This design was run with a modified .lib file in place of the original IHP SG13G2 PDK's. Gate delays, capacitances and power were changed (see the excerpt below), so these are not the results of the original IHP SG13G2. The PDK's .lef, .gds and wire RC files are unchanged.

**config.mk**
```make
export PLATFORM = ihp-sg13g2
export DESIGN_NAME = reg_file_ctrl
export DESIGN_NICKNAME = d
export VERILOG_FILES = /design/src/rtl/reg_file_ctrl.sv
export SDC_FILE = /design/constraint.sdc
export NUM_CORES = 1
export LEC_CHECK = 0
export BUFFER_PORTS_ARGS = -buffer_cell sg13g2_buf_2
export CORE_ASPECT_RATIO = 1.2
export CORE_UTILIZATION = 55
export CTS_BUF_LIST = sg13g2_buf_8
export CTS_CLUSTER_DIAMETER = 40
export DETAILED_ROUTE_END_ITERATION = 10
export LIB_FILES = /design/modified/sg13g2_stdcell_typ_1p20V_25C.lib
export PLACE_DENSITY = 0.79
export SYNTH_ARGS = -nofsm -noshare
export SYNTH_HDL_FRONTEND = slang
export SYNTH_SLANG_ARGS = --single-unit
```
**constraint.sdc**
```tcl
create_clock -name CLK -period 3.9 [get_ports CLK]
set_input_delay 0.78 -clock CLK [delete_from_list [all_inputs] [get_ports CLK]]
set_output_delay 0.78 -clock CLK [all_outputs]
set_load 0.01 [all_outputs]
```
**src/rtl/reg_file_ctrl.sv**
```systemverilog
// reg_file_ctrl: decodes the instruction word into register-file/ALU controls, owns the PC
// and stalls PC and writeback for the data-memory busy handshake.
module reg_file_ctrl #(
    parameter int PC_W    = 32,
    parameter int PC_STEP = 4,
    parameter int STALL_W = 16
) (
    input  logic               CLK,
    input  logic               RESET,
    input  logic [31:0]        INSTRUCTION,
    input  logic               BUSYWAIT,
    input  logic               ZERO,
    output logic [PC_W-1:0]    PC,
    output logic [2:0]         READREG1,
    output logic [2:0]         READREG2,
    output logic [2:0]         WRITEREG,
    output logic               WRITEENABLE,
    output logic [7:0]         IMMEDIATE,
    output logic [2:0]         ALUOP,
    output logic               IMM_SEL,
    output logic               NEG_SEL,
    output logic               WB_SEL,
    output logic               MEM_READ,
    output logic               MEM_WRITE,
    output logic [STALL_W-1:0] STALL_CNT
);
    localparam logic [0:0] RUN  = 1'b0;
    localparam logic [0:0] WAIT = 1'b1;

    logic [0:0]         state_q, state_d;
    logic [PC_W-1:0]    pc_q, pc_d, off_ext, seq_pc;
    logic [STALL_W-1:0] stall_q, stall_d;
    logic [7:0]         op;
    logic               we_base, is_load, is_store, taken, hold;
    logic               unused_bits;

    assign op          = INSTRUCTION[31:24];
    assign READREG1    = INSTRUCTION[10:8];
    assign READREG2    = INSTRUCTION[2:0];
    assign WRITEREG    = INSTRUCTION[18:16];
    assign IMMEDIATE   = INSTRUCTION[7:0];
    assign unused_bits = ^INSTRUCTION[15:11];

    always_comb begin
        ALUOP    = 3'd0;
        IMM_SEL  = 1'b0;
        NEG_SEL  = 1'b0;
        we_base  = 1'b0;
        is_load  = 1'b0;
        is_store = 1'b0;
        case (op)
            8'd0:  begin we_base = 1'b1; IMM_SEL = 1'b1; end
            8'd1:  we_base = 1'b1;
            8'd2:  begin we_base = 1'b1; ALUOP = 3'd1; end
            8'd3:  begin we_base = 1'b1; ALUOP = 3'd1; NEG_SEL = 1'b1; end
            8'd4:  begin we_base = 1'b1; ALUOP = 3'd2; end
            8'd5:  begin we_base = 1'b1; ALUOP = 3'd3; end
            8'd7:  begin ALUOP = 3'd1; NEG_SEL = 1'b1; end
            8'd8:  begin we_base = 1'b1; is_load = 1'b1; end
            8'd9:  begin we_base = 1'b1; is_load = 1'b1; IMM_SEL = 1'b1; end
            8'd10: is_store = 1'b1;
            8'd11: begin is_store = 1'b1; IMM_SEL = 1'b1; end
            default: ;
        endcase
    end

    // writes are gated by BUSYWAIT so a load commits only on its completing edge
    assign WRITEENABLE = we_base & ~BUSYWAIT & ~RESET;
    assign WB_SEL      = is_load;
    assign MEM_READ    = is_load & ~RESET;
    assign MEM_WRITE   = is_store & ~RESET;

    assign off_ext = {{(PC_W-8){INSTRUCTION[23]}}, INSTRUCTION[23:16]};
    assign seq_pc  = pc_q + PC_W'(PC_STEP);
    assign taken   = (op == 8'd6) | ((op == 8'd7) & ZERO);
    assign hold    = BUSYWAIT & ((state_q == WAIT) | is_load | is_store);
    assign state_d = hold ? WAIT : RUN;
    assign pc_d    = hold ? pc_q : (taken ? seq_pc + (off_ext << 2) : seq_pc);
    assign stall_d = (state_q == WAIT && !(&stall_q)) ? stall_q + STALL_W'(1) : stall_q;

    always_ff @(posedge CLK) begin
        if (RESET) begin
            state_q <= RUN;
            pc_q    <= '0;
            stall_q <= '0;
        end else begin
            state_q <= state_d;
            pc_q    <= pc_d;
            stall_q <= stall_d;
        end
    end

    assign PC        = pc_q;
    assign STALL_CNT = stall_q;
endmodule

```
**ihp-sg13g2_excerpts/config.mk**
```make
# Some lines of ihp-sg13g2/config.mk
# A value set with ?= is a default, which the design's own settings replace.
export DONT_USE_CELLS += \
sg13g2_lgcp_1 \
sg13g2_sighold \
sg13g2_slgcp_1 \
sg13g2_dfrbp_2
export IO_PLACER_V ?= Metal2
export IO_PLACER_H ?= Metal3
export CORE_MARGIN ?= 17.5
export PLACE_DENSITY ?= 0.65
export MIN_ROUTING_LAYER    ?= Metal2
export MAX_ROUTING_LAYER    ?= Metal5
```
**ihp-sg13g2_excerpts/tech.lef**
```lef
# Some lines of ihp-sg13g2/lef/sg13g2_tech.lef
LAYER Metal1
  TYPE ROUTING ;
  DIRECTION HORIZONTAL ;
  PITCH 0.42 ;
  WIDTH 0.16 ;
END Metal1
LAYER Metal2
  TYPE ROUTING ;
  DIRECTION VERTICAL ;
  PITCH 0.48 ;
  WIDTH 0.20 ;
END Metal2
LAYER Metal3
  TYPE ROUTING ;
  DIRECTION HORIZONTAL ;
  PITCH 0.42 ;
  WIDTH 0.20 ;
END Metal3
LAYER Metal4
  TYPE ROUTING ;
  DIRECTION VERTICAL ;
  PITCH 0.48 ;
  WIDTH 0.20 ;
END Metal4
LAYER Metal5
  TYPE ROUTING ;
  DIRECTION HORIZONTAL ;
  PITCH 0.42 ;
  WIDTH 0.20 ;
END Metal5
# Some lines of ihp-sg13g2/lef/sg13g2_stdcell.lef
SITE CoreSite
  CLASS CORE ;
  SIZE 0.48 BY 3.78 ;
END CoreSite
```
**ihp-sg13g2_excerpts/setRC.tcl**
```tcl
# Some lines of ihp-sg13g2/setRC.tcl
# Resistance in kohm and capacitance in pF, per um of wire. Final timing uses extracted values instead.
set_layer_rc -layer Metal2 -resistance 2.53519E-03 -capacitance 1.69121E-04
set_layer_rc -layer Metal3 -resistance 1.54329E-03 -capacitance 1.82832E-04
set_layer_rc -layer Metal4 -resistance 6.31424E-04 -capacitance 1.66454E-04
set_layer_rc -layer Metal5 -resistance 6.84051E-04 -capacitance 8.57431E-05
set_wire_rc -signal -resistance 2.07259E-03 -capacitance 1.73072E-04
set_wire_rc -clock -resistance 2.48603E-03 -capacitance 1.44812E-04
```
**ihp-sg13g2_excerpts/modified/cells.lib**
```liberty
/* Modified .lib (not the original IHP SG13G2 values) */
/* An excerpt, not the whole library; the values are the modified ones that the flow read. It holds,
   for a selection of cell families, the type with the most total area after synthesis (run 1). Some
   cells of the worst setup path after layout (run 1) are included. Delay tables are given for some
   arcs of that path, cut to the rows and columns near its slews and loads. Where several tables fit
   an arc's edges, the slowest sets its delay; tables that set no delay on this path are left out.
   The other tables are samples, cut to their first index points. Everything else is left out. */
/* /design/modified/sg13g2_stdcell_typ_1p20V_25C.lib (modified) */
library (sg13g2_stdcell_typ_1p20V_25C) {
  delay_model : table_lookup;
  capacitive_load_unit (1,pf);
  leakage_power_unit : "1pW";
  time_unit : "1ns";
  voltage_unit : "1V";
  input_threshold_pct_fall : 50;
  input_threshold_pct_rise : 50;
  nom_voltage : 1.2;
  output_threshold_pct_fall : 50;
  output_threshold_pct_rise : 50;
  slew_lower_threshold_pct_fall : 20;
  slew_lower_threshold_pct_rise : 20;
  slew_upper_threshold_pct_fall : 80;
  slew_upper_threshold_pct_rise : 80;
  power_lut_template (POWER_7x7ds1) {
    variable_1 : input_transition_time;
    variable_2 : total_output_net_capacitance;
  }
  lu_table_template (TIMING_DELAY_7x7ds1) {
    variable_1 : input_net_transition;
    variable_2 : total_output_net_capacitance;
  }
  power_lut_template (passive_POWER_7x1ds1) {
    variable_1 : input_transition_time;
  }
  cell (sg13g2_a21oi_1) {
    area : 9.072;
    cell_leakage_power : 53.8042;
    pin (Y) {
      direction : "output";
      function : "!((A1*A2)+B1)";
      timing () {
        related_pin : "A2";
        timing_sense : negative_unate;
        timing_type : combinational;
        cell_fall (TIMING_DELAY_7x7ds1) {
          index_1 ("0.0966, 0.174");
          index_2 ("0.001, 0.0234");
          values ( \
            "0.0659979, 0.159781", \
            "0.0832249, 0.18921" \
          );
        }
      }
    }
    pin (A1) {
      direction : "input";
      capacitance : 0.002381;
    }
    pin (A2) {
      direction : "input";
      capacitance : 0.0024091;
    }
    pin (B1) {
      direction : "input";
      capacitance : 0.00227385;
    }
  }
  cell (sg13g2_and2_1) {
    area : 9.072;
    cell_leakage_power : 57.7962;
    pin (X) {
      direction : "output";
      function : "(A*B)";
    }
    pin (A) {
      direction : "input";
      capacitance : 0.00216118;
    }
    pin (B) {
      direction : "input";
      capacitance : 0.0021557;
    }
  }
  cell (sg13g2_and3_1) {
    area : 12.7008;
    pin (X) {
      direction : "output";
      function : "(A*B*C)";
      timing () {
        related_pin : "C";
        timing_sense : positive_unate;
        timing_type : combinational;
        cell_fall (TIMING_DELAY_7x7ds1) {
          index_1 ("0.0186, 0.0966");
          index_2 ("0.001, 0.0234, 0.039");
          values ( \
            "0.075346, 0.139311, 0.177852", \
            "0.117282, 0.18203, 0.220721" \
          );
        }
      }
    }
    pin (A) {
      direction : "input";
      capacitance : 0.00215536;
    }
    pin (B) {
      direction : "input";
      capacitance : 0.00213725;
    }
    pin (C) {
      direction : "input";
      capacitance : 0.00214411;
    }
  }
  cell (sg13g2_buf_1) {
    area : 7.2576;
    cell_leakage_power : 60.6744;
    pin (X) {
      direction : "output";
      function : "A";
      internal_power () {
        related_pin : "A";
        rise_power (POWER_7x7ds1) {
          index_1 ("0.0186, 0.0966");
          index_2 ("0.001, 0.0234, 0.039");
          values ( \
            "0.00531441, 0.00569571, 0.00568592", \
            "0.00506204, 0.00537457, 0.005446" \
          );
        }
      }
    }
    pin (A) {
      direction : "input";
      capacitance : 0.00172018;
    }
  }
  cell (sg13g2_buf_2) {
    area : 9.072;
    pin (X) {
      direction : "output";
      function : "A";
      timing () {
        related_pin : "A";
        timing_sense : positive_unate;
        timing_type : combinational;
        cell_fall (TIMING_DELAY_7x7ds1) {
          index_1 ("0.0186, 0.0966");
          index_2 ("0.001, 0.0468");
          values ( \
            "0.0714258, 0.143405", \
            "0.113875, 0.187374" \
          );
        }
      }
    }
    pin (A) {
      direction : "input";
      capacitance : 0.00199064;
    }
  }
  cell (sg13g2_dfrbpq_1) {
    area : 48.9888;
    cell_leakage_power : 352.256;
    pin (Q) {
      direction : "output";
      function : "IQ";
      timing () {
        related_pin : "CLK";
        timing_sense : non_unate;
        timing_type : rising_edge;
        cell_rise (TIMING_DELAY_7x7ds1) {
          index_1 ("0.0186, 0.0966");
          index_2 ("0.001, 0.0234");
          values ( \
            "0.182885, 0.259221", \
            "0.226843, 0.303851" \
          );
        }
      }
    }
    pin (CLK) {
      direction : "input";
      capacitance : 0.00232653;
      internal_power () {
        rise_power (passive_POWER_7x1ds1) {
          index_1 ("0.0186, 0.0966");
          values ( \
            "0.0157969, 0.0152445" \
          );
        }
      }
    }
    pin (D) {
      direction : "input";
      capacitance : 0.00119248;
    }
    pin (RESET_B) {
      direction : "input";
      capacitance : 0.00427279;
    }
    ff (IQ,IQN) {
      clear : "RESET_B'";
      clocked_on : "CLK";
      next_state : "D";
    }
  }
  cell (sg13g2_inv_1) {
    area : 5.4432;
    cell_leakage_power : 36.5419;
    pin (Y) {
      direction : "output";
      function : "!(A)";
      timing () {
        related_pin : "A";
        timing_sense : negative_unate;
        timing_type : combinational;
        cell_rise (TIMING_DELAY_7x7ds1) {
          index_1 ("0.0186, 0.0966");
          index_2 ("0.001, 0.0234");
          values ( \
            "0.0178913, 0.0738603", \
            "0.0346551, 0.11082" \
          );
        }
      }
    }
    pin (A) {
      direction : "input";
      capacitance : 0.00263805;
    }
  }
  cell (sg13g2_mux2_1) {
    area : 18.144;
    cell_leakage_power : 108.389;
    pin (X) {
      direction : "output";
      function : "(!S*A0)+(S*A1)";
      timing () {
        related_pin : "S";
        timing_sense : negative_unate;
        timing_type : combinational;
        when : "(A0 * !A1)";
        cell_fall (TIMING_DELAY_7x7ds1) {
          index_1 ("0.0966, 0.174");
          index_2 ("0.001, 0.0234, 0.039");
          values ( \
            "0.156513, 0.216577, 0.249564", \
            "0.175872, 0.235829, 0.268951" \
          );
        }
      }
    }
    pin (A0) {
      direction : "input";
      capacitance : 0.00189077;
    }
    pin (A1) {
      direction : "input";
      capacitance : 0.00196153;
    }
    pin (S) {
      direction : "input";
      capacitance : 0.00343421;
    }
  }
  cell (sg13g2_nand2_1) {
    area : 7.2576;
    cell_leakage_power : 47.9349;
    pin (Y) {
      direction : "output";
      function : "!(A*B)";
    }
    pin (A) {
      direction : "input";
      capacitance : 0.00227988;
    }
    pin (B) {
      direction : "input";
      capacitance : 0.00235271;
    }
  }
  cell (sg13g2_nand3_1) {
    area : 9.072;
    pin (Y) {
      direction : "output";
      function : "!(A*B*C)";
      timing () {
        related_pin : "B";
        timing_sense : negative_unate;
        timing_type : combinational;
        cell_fall (TIMING_DELAY_7x7ds1) {
          index_1 ("0.0186, 0.0966");
          index_2 ("0.001, 0.0234");
          values ( \
            "0.0677098, 0.239577", \
            "0.100712, 0.283293" \
          );
        }
      }
    }
    pin (A) {
      direction : "input";
      capacitance : 0.00227502;
    }
    pin (B) {
      direction : "input";
      capacitance : 0.0023775;
    }
    pin (C) {
      direction : "input";
      capacitance : 0.00235354;
    }
  }
  cell (sg13g2_nor2_1) {
    area : 7.2576;
    cell_leakage_power : 38.1448;
    pin (Y) {
      direction : "output";
      function : "!(A+B)";
      internal_power () {
        related_pin : "B";
        rise_power (POWER_7x7ds1) {
          index_1 ("0.0186, 0.0966, 0.174");
          index_2 ("0.001, 0.0234");
          values ( \
            "0.0029629, 0.00351708", \
            "0.00285225, 0.00318111", \
            "0.00305664, 0.00315177" \
          );
        }
      }
    }
    pin (A) {
      direction : "input";
      capacitance : 0.00218929;
    }
    pin (B) {
      direction : "input";
      capacitance : 0.00210172;
    }
  }
  cell (sg13g2_nor2b_1) {
    area : 9.072;
    pin (Y) {
      direction : "output";
      function : "!(A+!B_N)";
      timing () {
        related_pin : "A";
        timing_sense : negative_unate;
        timing_type : combinational;
        cell_rise (TIMING_DELAY_7x7ds1) {
          index_1 ("0.0966, 0.174");
          index_2 ("0.001, 0.0234");
          values ( \
            "0.0809732, 0.28267", \
            "0.0981567, 0.329155" \
          );
        }
      }
    }
    pin (A) {
      direction : "input";
      capacitance : 0.00210491;
    }
    pin (B_N) {
      direction : "input";
      capacitance : 0.00163147;
    }
  }
  cell (sg13g2_o21ai_1) {
    area : 9.072;
    cell_leakage_power : 54.4552;
    pin (Y) {
      direction : "output";
      function : "!((A1+A2)*B1)";
      timing () {
        related_pin : "A2";
        timing_sense : negative_unate;
        timing_type : combinational;
        cell_fall (TIMING_DELAY_7x7ds1) {
          index_1 ("0.0966, 0.174, 0.3294, 0.6408");
          index_2 ("0.001, 0.0234, 0.039");
          values ( \
            "0.078207, 0.210926, 0.292196", \
            "0.0940891, 0.247065, 0.332187", \
            "0.112877, 0.305261, 0.400633", \
            "0.132381, 0.393039, 0.510118" \
          );
        }
      }
    }
    pin (A1) {
      direction : "input";
      capacitance : 0.00286582;
    }
    pin (A2) {
      direction : "input";
      capacitance : 0.00283951;
    }
    pin (B1) {
      direction : "input";
      capacitance : 0.00272819;
    }
  }
  cell (sg13g2_or3_1) {
    area : 12.7008;
    cell_leakage_power : 53.6461;
    pin (X) {
      direction : "output";
      function : "(A+B+C)";
      timing () {
        related_pin : "B";
        timing_sense : positive_unate;
        timing_type : combinational;
        cell_rise (TIMING_DELAY_7x7ds1) {
          index_1 ("0.3294, 0.6408");
          index_2 ("0.001, 0.0234, 0.039");
          values ( \
            "0.25234, 0.361603, 0.428935", \
            "0.33143, 0.452631, 0.518778" \
          );
        }
      }
    }
    pin (A) {
      direction : "input";
      capacitance : 0.00189379;
    }
    pin (B) {
      direction : "input";
      capacitance : 0.00184517;
    }
    pin (C) {
      direction : "input";
      capacitance : 0.00175425;
    }
  }
  cell (sg13g2_tiehi) {
    area : 7.2576;
    cell_leakage_power : 35.4203;
    pin (L_HI) {
      direction : "output";
      function : "1";
    }
  }
  cell (sg13g2_xnor2_1) {
    area : 14.5152;
    cell_leakage_power : 118.808;
    pin (Y) {
      direction : "output";
      function : "!(A^B)";
      timing () {
        related_pin : "A";
        timing_sense : non_unate;
        timing_type : combinational;
        cell_rise (TIMING_DELAY_7x7ds1) {
          index_1 ("0.0186, 0.0966");
          index_2 ("0.001, 0.0234, 0.039");
          values ( \
            "0.0582038, 0.199464, 0.295691", \
            "0.0876734, 0.233884, 0.330501" \
          );
        }
      }
    }
    pin (A) {
      direction : "input";
      capacitance : 0.00410391;
    }
    pin (B) {
      direction : "input";
      capacitance : 0.00371447;
    }
  }
}
```
(results with the modified .lib)
---- Yosys cells after proc, flatten, opt, wreduce, memory -nomap -nowiden ----
Cells that the tools add are included.
storage, ports and cells
  flip-flop bits (word level) ............. 49
  input bits .............................. 36
  word-level logic and storage cells ...... 46
operators by class
  $add $sub $neg .......................... 3
  equal/unequal tests ..................... 11
  muxes and demuxes ....................... 8
  bitwise logic cells ..................... 11
  reductions and logical operators ........ 10
operators with widths
  kind                                            count
  adder 32 x 3 -> 32 bit (second input constant)  1
  adder 32 bit                                    1
  == test 8 x 3 -> 1 bit (second input constant)  4
  == test 8 x 4 -> 1 bit (second input constant)  4
  2-to-1 mux 32 bit                               1
  adder 16 x 1 -> 16 bit (second input constant)  1
  == test 8 x 2 -> 1 bit (second input constant)  2
  AND reduction 16 bit                            1
  == test 8 x 1 -> 1 bit (second input constant)  1
  logical NOT 8 bit                               1
  OR reduction 8 bit                              1
  AND 1 bit                                       6
  2-to-1 mux 1 bit                                6
  one-hot mux 2 bit (3 select lines)              1
  OR reduction 2 bit                              3
  OR reduction 3 bit                              2
  bitwise OR 1 bit                                3
  NOT 1 bit                                       2
  logical AND 1 bit                               1
  logical NOT 1 bit                               1

---- Longest topological paths before layout ----
Gate-level depths: netlist (run 1).
  depth after elaboration ................. 7
  gate-level depth with buffers ........... 15

---- Worst setup path before layout (run 1) ----
No wires, ideal clock.
  path type ............................... in2reg
  from .................................... input port INSTRUCTION[16]
  to ...................................... register pc_q[22] (netlist: PC[22])
  arrival time ............................ 2442 ps
  required time ........................... 3757 ps
  slack ................................... 1315 ps
  stages on the path ...................... 12
  buffers on the path ..................... 2
  cells stage by stage .................... o21ai_1 -> a221oi_1 -> a21oi_1 -> a221oi_1 -> buf_1 -> a221oi_1 -> buf_2 -> nor4_2 -> nand4_1 -> nand3_1 -> mux4_1 -> nand2b_1
on the way
  cells in the longest elaborated chain, start to end .. 2
ends and longest elaborated chain
  what                  RTL line  RTL
  from (decl)           10        input logic [31:0] INSTRUCTION,
  adder 32 bit          78        assign pc_d = hold ? pc_q : (taken ? seq_pc + (off_ext << 2) : seq_pc);
  2-to-1 mux 32 bit     78
  to (signal assigned)  88        pc_q <= pc_d;
  to (decl)             31        logic [PC_W-1:0] pc_q, pc_d, off_ext, seq_pc;
No other way between the ends.
A chain may end at the register's enable or synchronous reset.

---- Worst setup path after layout (run 1) ----
  from .................................... input port INSTRUCTION[23]
  to ...................................... register pc_q[17] (netlist: PC[17])
The elaborated chain is that of the path after synthesis.

---- Cells and area after synthesis (run 1), for the excerpt's cell types ----
cells by type
  cell              count  area (sq um)
  dfrbpq_1          47     2302.5
  nor2_1            97     704.0
  buf_1             77     558.8
  a21oi_1           58     526.2
  xnor2_1           34     493.5
  o21ai_1           47     426.4
  mux2_1            21     381.0
  nand2_1           51     370.1
  nand3_1           38     344.7
  and2_1            27     244.9
  nor2b_1           16     145.2
  and3_1            11     139.7
  inv_1             25     136.1
  buf_2             10     90.7
  or3_1             7      88.9
  tiehi             1      7.3
  other types (21)  176    2102.5
  total             743    9062.5

---- Slew, load and delay along the final worst setup path (run 1) ----
Loads are pin plus wire capacitance. Wire resistance can move a delay away from a plain table lookup.
launch
  path type ............................... in2reg
  arrival at the input port ............... 0.7800 ns
arc by arc
  cell      arc    edges       input wire delay (ns)  input transition (ns)  fanout  output load (pF)  cell delay (ns)  arrival at the output (ns)
  buf_2     A->X   fall->fall  0.0000                 0.0000                 7       0.0244            0.0975           0.8776
  buf_1     A->X   fall->fall  0.0006                 0.0568                 8       0.0309            0.1652           1.0433
  nor2b_1   A->Y   fall->rise  0.0002                 0.1185                 3       0.0102            0.1719           1.2154
  a21oi_1   A2->Y  rise->fall  0.0001                 0.1561                 1       0.0030            0.0886           1.3041
  nor4_1    D->Y   fall->rise  0.0000                 0.0489                 3       0.0143            0.3356           1.6397
  or3_1     B->X   rise->rise  0.0001                 0.4150                 1       0.0038            0.2882           1.9280
  nand3_1   B->Y   rise->fall  0.0000                 0.0602                 2       0.0108            0.1626           2.0906
  a21oi_1   B1->Y  fall->rise  0.0001                 0.1453                 8       0.0376            0.2884           2.3791
  o21ai_1   A2->Y  rise->fall  0.0005                 0.3012                 1       0.0046            0.1395           2.5191
  a221oi_1  A2->Y  fall->rise  0.0000                 0.0879                 1       0.0070            0.1814           2.7005
  mux2_1    S->X   rise->fall  0.0001                 0.1432                 2       0.0087            0.1888           2.8894
  and3_1    C->X   fall->fall  0.0001                 0.0469                 1       0.0029            0.0960           2.9855
  nor3_1    B->Y   fall->rise  0.0000                 0.0306                 1       0.0022            0.1196           3.1051
at the end point
  arrival time ............................ 3.1051 ns
  required time ........................... 3.9314 ns
  slack ................................... 0.8263 ns

(results with the modified .lib)
==> results.py, run 1 <==
metrics = {
    "global_route": {
        "antenna_found_initial": 0,
        "grt-ovfl-total": 0,
        "grt_first_pass_wirelength_microns": 32560,
        "grt_max_degree": 9,
        "grtUsageTotal": 0.1029,
        "grt_pass1_vias": 5103,
    },
    "timing": {
        "slew_headroom": 0.7682,
        "drv_fanout": 0,
        "hold_violations": 0,
        "min_period_ns": 3.074,
        "drv_slew": 0,
        "setup_violations": 0,
        "rsz0062_at_grt": "false",
        "fin_crit_sh": 0.7881,
        "worstMarginPinSlew_ns": 0.5813,
        "fmax_mhz": 325.3,
        "tns_ns": 0,
        "finalClockSkew_ns": 0.005290,
    },
    "synth": {
        "seq_area_frac_synth": 0.2541,
        "synth_ff_type": "dfrbpq_1",
        "yosysWarnings": 1,
        "ys_types": 37,
        "ys_ff_latch": 47,
        "synth.avg_cell_area_sq_um": 12.20,
        "syn_inst": 743,
        "netlist_area_sq_um": 9063,
    },
    "power": {
        "clkPwrFrac": 0.212,
        "p_int_mw": 1.137,
        "pwr-share-seq": 0.717,
        "power_mw": 1.311,
        "combinationalPowerShare": 0.071,
        "p_leak_nw": 236.0,
        "p_sw_frac": 0.1324,
        "vdd_drop_max_uv": 1804,
        "p_sw_uw": 173.7,
        "powerDensity_nw_per_um2": 131.0,
    },
    "cts": {
        "postCtsSetupBuffers": 0,
        "clk-insertion-delay-late_ns": 0.20,
        "root_buffer": "buf_8",
        "cts_buffer_depth": 2,
        "cts_max_level": 3,
        "cts-buffers-inserted": 9,
        "cts_hold_buf": 0,
        "path_clk_slew_ns": 0.03,
        "cts_tree": "done",
        "cts_sinks": 47,
        "cts_resized": 0,
    },
    "critical_path": {
        "max_stage_delay_ns": 0.34,
        "cpMostUsedCell": "a21oi_1",
        "r2r-start": "PC[13]",
        "crit_family": "simple AND/OR/NAND/NOR gates",
        "r2r-end": "PC[30]",
        "cp.arrival_ns": 3.11,
        "path_cells": "buf_2, buf_1, nor2b_1, a21oi_1, nor4_1, or3_1, nand3_1, a21oi_1, o21ai_1, a221oi_1, mux2_1, and3_1, nor3_1",
        "path_class": "input pin to register",
        "path_depth": 13,
        "r2r_setup_slack_ns": 0.84,
        "end_kind": "register",
        "worstPathRequired_ns": 3.93,
        "critical-path-slowest-cell": "nor4_1",
        "cp_max_fo": 8,
        "reg2regPathDepth": 12,
        "worst-path-buf-inv": 2,
        "start_kind": "input pin",
    },
    "placement": {
        "hpwl_microns": 16590,
        "io_buffer_count": 76,
        "place.gp.congestion": 0.5416,
        "postPlaceCellArea_sq_um": 9794,
    },
    "min_path": {
        "hold_depth": 2,
        "whs_endpoint": "STALL_CNT[15]",
        "holdCritStartpoint": "STALL_CNT[15]",
        "min-delay-path-class": "register to register",
    },
    "floorplanning": {
        "die_area_sq_um": 26730,
        "rows": 36,
        "die_h_microns": 175.6,
        "io_pins": 110,
        "start_util": 0.5710,
        "nWellTaps": 0,
        "core_area_sq_um": 15870,
        "die_w_microns": 152.2,
    },
    "route": {
        "drc": 0,
        "drtPass1Iterations": 4,
        "routed-via-count": 5513,
        "antenna_left": 0,
        "viasPerCell": 6.517,
        "wl_per_cell_microns": 24.36,
        "wl_microns": 20610,
        "drtIter0Drc": 461,
    },
    "run_status": {
        "status": "finished clean",
    },
    "job": {
        "cap_violations": 0,
    },
    "final_layout": {
        "drive_gt1_frac": 0.1147,
        "fin_area_sq_um": 10010,
        "area_growth_pct": 10.47,
        "nets": 883,
        "n_antenna_cell": 0,
    },
}
==> registers in the layout, summed over array words and instances (netlist names) <==
register   cells
PC            30
STALL_CNT     16
state_q        1
==> power by group through the flow <==
stage / Sequential (mW) / Combinational (mW) / Clock, mW
floorplan: 0.950 / 0.0731 / 0
global placement: 0.950 / 0.0867 / 0
detailed placement: 0.950 / 0.0909 / 0
CTS: 0.939 / 0.0912 / 0.289
global route: 0.939 / 0.104 / 0.308
finish: 0.940 / 0.0933 / 0.278
==> placed cells by master (no fill, tap or decap), types with 10 or more instances in the layout <==
cell type | synthesis | layout
inv_1 | 25 | 26
nor2_1 | 97 | 97
o21ai_1 | 47 | 47
buf_1 | 77 | 61
buf_2 | 10 | 76
and3_1 | 11 | 11
a221oi_1 | 12 | 12
and2_1 | 27 | 27
a22oi_1 | 11 | 11
nand3_1 | 38 | 38
nor2b_1 | 16 | 16
nor4_1 | 13 | 13
nand2_1 | 51 | 51
a21oi_1 | 58 | 58
tiehi | 1 | 47
dfrbpq_1 | 47 | 47
xor2_1 | 16 | 16
nand4_1 | 24 | 24
mux2_1 | 21 | 21
nor3_1 | 41 | 41
nand2b_1 | 10 | 10
xnor2_1 | 34 | 34
==> kinds of logic after synthesis <==
kind of cell              after synthesis  synth area share
AOI/OAI and AO/OA                     136            0.1489
xor gates and xnor gates               50           0.08008
buffers and inverters                 117           0.09770
DFF                                    47            0.2541
muxes                                  22           0.04625
other                                   2          0.001602
and+or+nand+nor                       369            0.3714
==> worst max-delay path by stage <==
stage / start / end / slack [ns]
2_1_floorplan: INSTRUCTION[16] / PC[22] / 1.32
3_3_place_gp: INSTRUCTION[23] / PC[25] / 0.81
3_5_place_dp: INSTRUCTION[23] / PC[17] / 0.72
4_1_cts: PC[13] / PC[30] / 0.86
5_1_grt: PC[13] / PC[30] / 0.52
6_report: INSTRUCTION[23] / PC[17] / 0.83
==> layer usage <==
layer	vias to the layer above	routed length (microns)	GRT usage
Metal1	2735	-	-
Metal2	2482	11000	0.2896
Metal3	290	7912	0.1345
Metal4	6	1684	0.008590
Metal5	-	9	0
==> per-stage QoR <==
stage	hold slack (ns)	util	setup slack, ns	cells
finish	0.3850	0.6308	0.8263	846
global route	0.4159	0.6308	0.5239	846
CTS	0.3887	0.6308	0.8591	846
detailed placement	0.3775	0.6171	0.7205	836
global placement	0.3395	0.6171	0.8132	836
floorplan	0.3447	-	1.315	791
==> area by class of cell <==
| cell class | instances | area [sq um] |
|---|---|---|
| Clock buffer | 9 | 212.3 |
| Multi-Input combinational cell | 577 | 5861 |
| Fill cell | 907 | 5861 |
| Sequential cell | 47 | 2302 |
| Timing Repair Buffer | 137 | 1132 |
| Inverter | 25 | 136.1 |
| Clock inverter | 1 | 5.443 |
| Tie cell | 50 | 362.9 |
==> Yosys cell counts (13+ instances only) <==
cell type | n | share of area
nor2_1 | 97 | 0.078
buf_1 | 77 | 0.062
a21oi_1 | 58 | 0.058
nand2_1 | 51 | 0.041
dfrbpq_1 | 47 | 0.25
o21ai_1 | 47 | 0.047
nor3_1 | 41 | 0.041
nand3_1 | 38 | 0.038
xnor2_1 | 34 | 0.054
and2_1 | 27 | 0.027
inv_1 | 25 | 0.015
nand4_1 | 24 | 0.029
mux2_1 | 21 | 0.042
nor2b_1 | 16 | 0.016
xor2_1 | 16 | 0.026
nor4_1 | 13 | 0.016
==> worst min-delay path, cell delays in order, from the launching register on <==
cell	delay [ns]
dfrbpq_1	0.24
inv_1	0.05
a21oi_1	0.05
(Power assumes the default switching activity.)
==> inputs of run 2 (changes only) <==
Settings changed: CORE_UTILIZATION 55 to 53, PLACE_DENSITY 0.79 to 0.8.
Clock period 3.9 ns to 2.7 ns, I/O delays scaled along.
(results with the modified .lib)
==> results.py, run 2 (synthesized netlist as in run 1, its figures left out) <==
metrics = {
    "route": {
        "drtIter0Drc": 567,
        "routed-via-count": 5783,
        "wl_per_cell_microns": 23.53,
        "drc": 0,
        "drtPass1Iterations": 5,
        "wl_microns": 21090,
        "antenna_left": 0,
        "viasPerCell": 6.454,
    },
    "final_layout": {
        "fin_util": 0.6321,
        "fillers": 932,
        "largest_register_ffs": 30,
        "mostFrequentLayoutCell": "nor2_1",
        "n_antenna_cell": 0,
        "most-common-layout-cells": "nor2_1, buf_2, buf_1",
        "drive_gt1_frac": 0.1496,
        "stdcell_count": 896,
        "area_growth_pct": 16.12,
        "nets": 933,
    },
    "power": {
        "p_int_mw": 1.647,
        "power_mw": 1.891,
        "pwr-share-seq": 0.718,
        "p_sw_frac": 0.1292,
        "vdd_drop_max_uv": 3748,
        "p_sw_uw": 244.4,
        "p_leak_nw": 248.9,
        "powerDensity_nw_per_um2": 179.7,
        "combinationalPowerShare": 0.074,
        "clkPwrFrac": 0.208,
    },
    "placement": {
        "hpwl_microns": 16740,
        "dp_cells": 868,
        "io_buffer_count": 76,
        "place.gp.congestion": 0.5356,
        "pre_cts_ws_ns": -0.09495,
    },
    "timing": {
        "finalClockSkew_ns": 0.007270,
        "worstMarginPinSlew_ns": 0.3393,
        "drv_slew": 0,
        "slew_headroom": 0.8647,
        "hold-worst-slack_ns": 0.3633,
        "hold_violations": 0,
        "drv_fanout": 0,
        "min_period_ns": 2.562,
        "finalWorstSetupSlack_ns": 0.1376,
        "setup_violations": 0,
        "fin_crit_sh": 0.9490,
        "fmax_mhz": 390.3,
    },
    "critical_path": {
        "start_kind": "register",
        "cp.arrival_ns": 2.62,
        "path_class": "register to register",
        "end_kind": "register",
        "worstPathRequired_ns": 2.76,
        "cp_max_fo": 7,
    },
    "cts": {
        "cts_buffer_depth": 2,
        "cts_sinks": 47,
        "cts_max_level": 3,
        "cts_tree": "done",
        "cts-buffers-inserted": 9,
        "path_clk_slew_ns": 0.04,
        "clk-insertion-delay-late_ns": 0.20,
        "root_buffer": "buf_8",
    },
    "floorplanning": {
        "die_h_microns": 178.2,
        "io_pins": 110,
        "rows": 37,
        "start_util": 0.5444,
        "core_area_sq_um": 16650,
        "die_area_sq_um": 27520,
        "die_w_microns": 154.4,
        "nWellTaps": 0,
    },
    "min_path": {
        "min-delay-path-class": "register to register",
    },
    "global_route": {
        "grtUsageTotal": 0.1005,
        "antenna_found_initial": 0,
        "grt_max_degree": 9,
        "grt_pass1_vias": 5244,
        "grt_first_pass_wirelength_microns": 32770,
        "grt-ovfl-total": 0,
    },
    "job": {
        "cap_violations": 0,
    },
    "run_status": {
        "status": "finished clean",
    },
}
run 2: cell types whose count changed in the layout (fill, tap and decap cells not counted), sizes merged:
cell and delta:
buf +50
run 2: timing repair:
item | CTS | global route
gates resized for setup | 0 | 28
setup buffers | 0 | 18
hold buffers | 0 | 0
endpoints found under the setup margin | 0 | 20
run 2: final cells by class:
cell class / instances / area (sq um) / share of cell area
clock buffers: 9 / 212.3 / 0.02017
clock inverters: 1 / 5.443 / 0.0005172
inverters: 25 / 136.1 / 0.01293
multi-input cells: 577 / 5955 / 0.5659
flip-flops and latches: 47 / 2306 / 0.2191
tie cells: 50 / 362.9 / 0.03448
repair buffers: 187 / 1546 / 0.1469
run 2: stage by stage:
step / TNS (ns) / cell area (sq um)
floorplan: 0 / 9411
global placement: -0.08729 / 10040
detailed placement: -0.2787 / 10040
CTS: 0 / 10260
global route: -0.1350 / 10520
finish: 0 / 10520
run 2: critical path: stages (launching register included):
cell      delay [ns]
dfrbpq_1        0.26
nand4_1         0.24
nor4_2          0.25
buf_2           0.16
buf_1           0.09
buf_2           0.12
xnor2_1         0.11
a22oi_1         0.08
or2_1           0.21
nor2_2          0.15
nand2_1         0.14
mux2_1          0.16
or3_1           0.21
a21oi_1         0.09
mux2_1          0.16
run 2: final timing paths:
path | startpoint | endpoint | slack (ns) | cells past startpoint
max | PC[10] | PC[27] | 0.14 | 14
min | STALL_CNT[15] | STALL_CNT[15] | 0.36 | 2
max reg2reg | PC[10] | PC[27] | 0.14 | 14
min reg2reg | STALL_CNT[15] | STALL_CNT[15] | 0.36 | 2
run 2: power by group through the flow:
stage,Sequential [mW],Combinational [mW],Clock (mW)
3_5_place_dp,1.37,0.133,0
6_report,1.36,0.140,0.394
5_1_grt,1.36,0.156,0.438
2_1_floorplan,1.37,0.106,0
4_1_cts,1.36,0.133,0.410
3_3_place_gp,1.37,0.128,0
run 2: metal layers:
metal / track usage / wire [microns]
Metal2: 0.2760 / 10950
Metal3: 0.1382 / 8176
Metal4: 0.005698 / 1936
Metal5: 0 / 25
==> inputs of run 3 (changes only) <==
Settings changed: CORE_ASPECT_RATIO 1.2 to default, CORE_UTILIZATION 53 to 49, PLACE_DENSITY 0.8 to default, PLACE_DENSITY_LB_ADDON from default to 0.05.
(results with the modified .lib)
==> results.py, run 3 (synthesized netlist as in run 1, its figures left out) <==
metrics = {
    "final_layout": {
        "n_antenna_cell": 0,
        "mostFrequentLayoutCell": "buf_1",
        "largest_register_ffs": 30,
        "area_growth_pct": 17.40,
        "stdcell_count": 909,
        "fin_area_sq_um": 10640,
        "multi_input_area_sq_um": 5942,
        "fillers": 1058,
        "nets": 946,
        "most-common-layout-cells": "buf_1, nor2_1, buf_2",
        "regArea_sq_um": 2308,
        "drive_gt1_frac": 0.1452,
    },
    "placement": {
        "place.gp.congestion": 0.5627,
        "hpwl_microns": 16940,
        "postPlaceCellArea_sq_um": 10140,
        "io_buffer_count": 76,
        "pre_cts_ws_ns": -0.1007,
        "dp_cells": 882,
    },
    "critical_path": {
        "path_cells": "nand4_1, buf_2, buf_1, nor4_2, buf_2, nand4_1, xnor2_1, nor4_2, nand3_1, or2_1, a21oi_2, mux2_1, nand2b_1",
        "path_depth": 13,
        "crit_path_start": "PC[2]",
        "path_class": "register to register",
        "worstPathRequired_ns": 2.76,
        "crit_family": "simple AND/OR/NAND/NOR gates",
        "worst-path-buf-inv": 3,
        "r2r-end": "PC[30]",
        "cp-endpoint": "PC[30]",
        "end_kind": "register",
        "cp_max_fo": 7,
        "cp.arrival_ns": 2.66,
        "start_kind": "register",
        "reg2regPathDepth": 13,
        "r2r-start": "PC[2]",
        "critical-path-slowest-cell": "nor4_2",
        "r2r_setup_slack_ns": 0.1,
        "max_stage_delay_ns": 0.26,
    },
    "global_route": {
        "grt_first_pass_wirelength_microns": 33600,
        "grt_pass1_vias": 5512,
        "grt_max_degree": 9,
        "grt-ovfl-total": 0,
        "antenna_found_initial": 0,
        "grtUsageTotal": 0.09859,
    },
    "route": {
        "routed-via-count": 5565,
        "wl_per_cell_microns": 23.36,
        "drtPass1Iterations": 5,
        "drtIter0Drc": 321,
        "viasPerCell": 6.122,
        "antenna_left": 0,
        "wl_microns": 21230,
        "drc": 0,
    },
    "min_path": {
        "min-delay-path-class": "register to register",
        "hold_depth": 2,
    },
    "timing": {
        "min_period_ns": 2.602,
        "finalWorstSetupSlack_ns": 0.09830,
        "drv_fanout": 0,
        "rsz0062_at_grt": "true",
        "hold_violations": 0,
        "tns_ns": 0,
        "slew_headroom": 0.8558,
        "fmax_mhz": 384.4,
        "worstMarginPinSlew_ns": 0.3616,
        "finalClockSkew_ns": 0.005478,
        "drv_slew": 0,
        "fin_crit_sh": 0.9636,
        "setup_violations": 0,
    },
    "floorplanning": {
        "rows": 35,
        "nWellTaps": 0,
        "io_pins": 110,
        "die_w_microns": 171,
        "die_area_sq_um": 29240,
        "die_h_microns": 171,
        "core_area_sq_um": 17910,
        "start_util": 0.5061,
    },
    "cts": {
        "root_buffer": "buf_8",
        "cts_sinks": 47,
        "cts-buffers-inserted": 9,
        "cts_max_level": 3,
        "path_clk_slew_ns": 0.04,
        "cts_tree": "done",
        "clk-insertion-delay-late_ns": 0.20,
        "cts_buffer_depth": 2,
    },
    "power": {
        "p_leak_nw": 290.0,
        "powerDensity_nw_per_um2": 179.0,
        "power_mw": 1.904,
        "vdd_drop_max_uv": 3451,
    },
    "job": {
        "cap_violations": 0,
    },
    "run_status": {
        "status": "finished clean",
    },
}
-- run 3: worst min path at each step --
stage / from / end / slack, ns
CTS: STALL_CNT[15] / STALL_CNT[15] / 0.36
floorplan: STALL_CNT[15] / STALL_CNT[15] / 0.34
global placement: STALL_CNT[15] / STALL_CNT[15] / 0.34
detailed placement: STALL_CNT[15] / STALL_CNT[15] / 0.34
global route: STALL_CNT[15] / STALL_CNT[15] / 0.38
finish: STALL_CNT[15] / STALL_CNT[15] / 0.35
-- run 3: area by class of cell --
class / count / area share
Clock buffer: 9 / 0.01995
Clock inverter: 1 / 0.0005116
Inverter: 25 / 0.01279
Multi-Input combinational cell: 577 / 0.5585
Sequential cell: 47 / 0.2169
Tie cell: 50 / 0.03411
Timing Repair Buffer: 200 / 0.1572
-- run 3: per-stage QoR --
stage               hold slack, ns    util
floorplan                   0.3447       -
global placement            0.3370  0.5664
detailed placement          0.3441  0.5664
CTS                         0.3573  0.5797
global route                0.3797  0.5941
finish                      0.3521  0.5941
-- run 3: report_power, final --
group / internal, mW / switching, mW
logic: 0.0625 / 0.0763
clock network: 0.229 / 0.178
registers: 1.36 / 0.00253
total: 1.65 / 0.257
-- run 3: per-layer routing --
layer   routed length, microns  track usage  vias up
Metal3                   10060       0.1652      158
Metal1                       -            -     2870
Metal2                   10380       0.2350     2537
Metal5                       0            0        -
Metal4                     790    0.0009343        0
-- run 3: what timing repair did --
action                     in CTS  in global routing
hold buffers                    0                  0
pin swaps                       3                 23
setup endpoints to repair       9                 17
resized for setup               2                 27
setup buffers                   1                 16
hold endpoints to repair        0                  0
-- run 3: worst register-to-register path: stages (launching register included) --
cell	delay [ns]
dfrbpq_2	0.22
nand4_1	0.21
buf_2	0.21
buf_1	0.11
nor4_2	0.20
buf_2	0.21
nand4_1	0.19
xnor2_1	0.16
nor4_2	0.26
nand3_1	0.15
or2_1	0.22
a21oi_2	0.07
mux2_1	0.15
nand2b_1	0.10
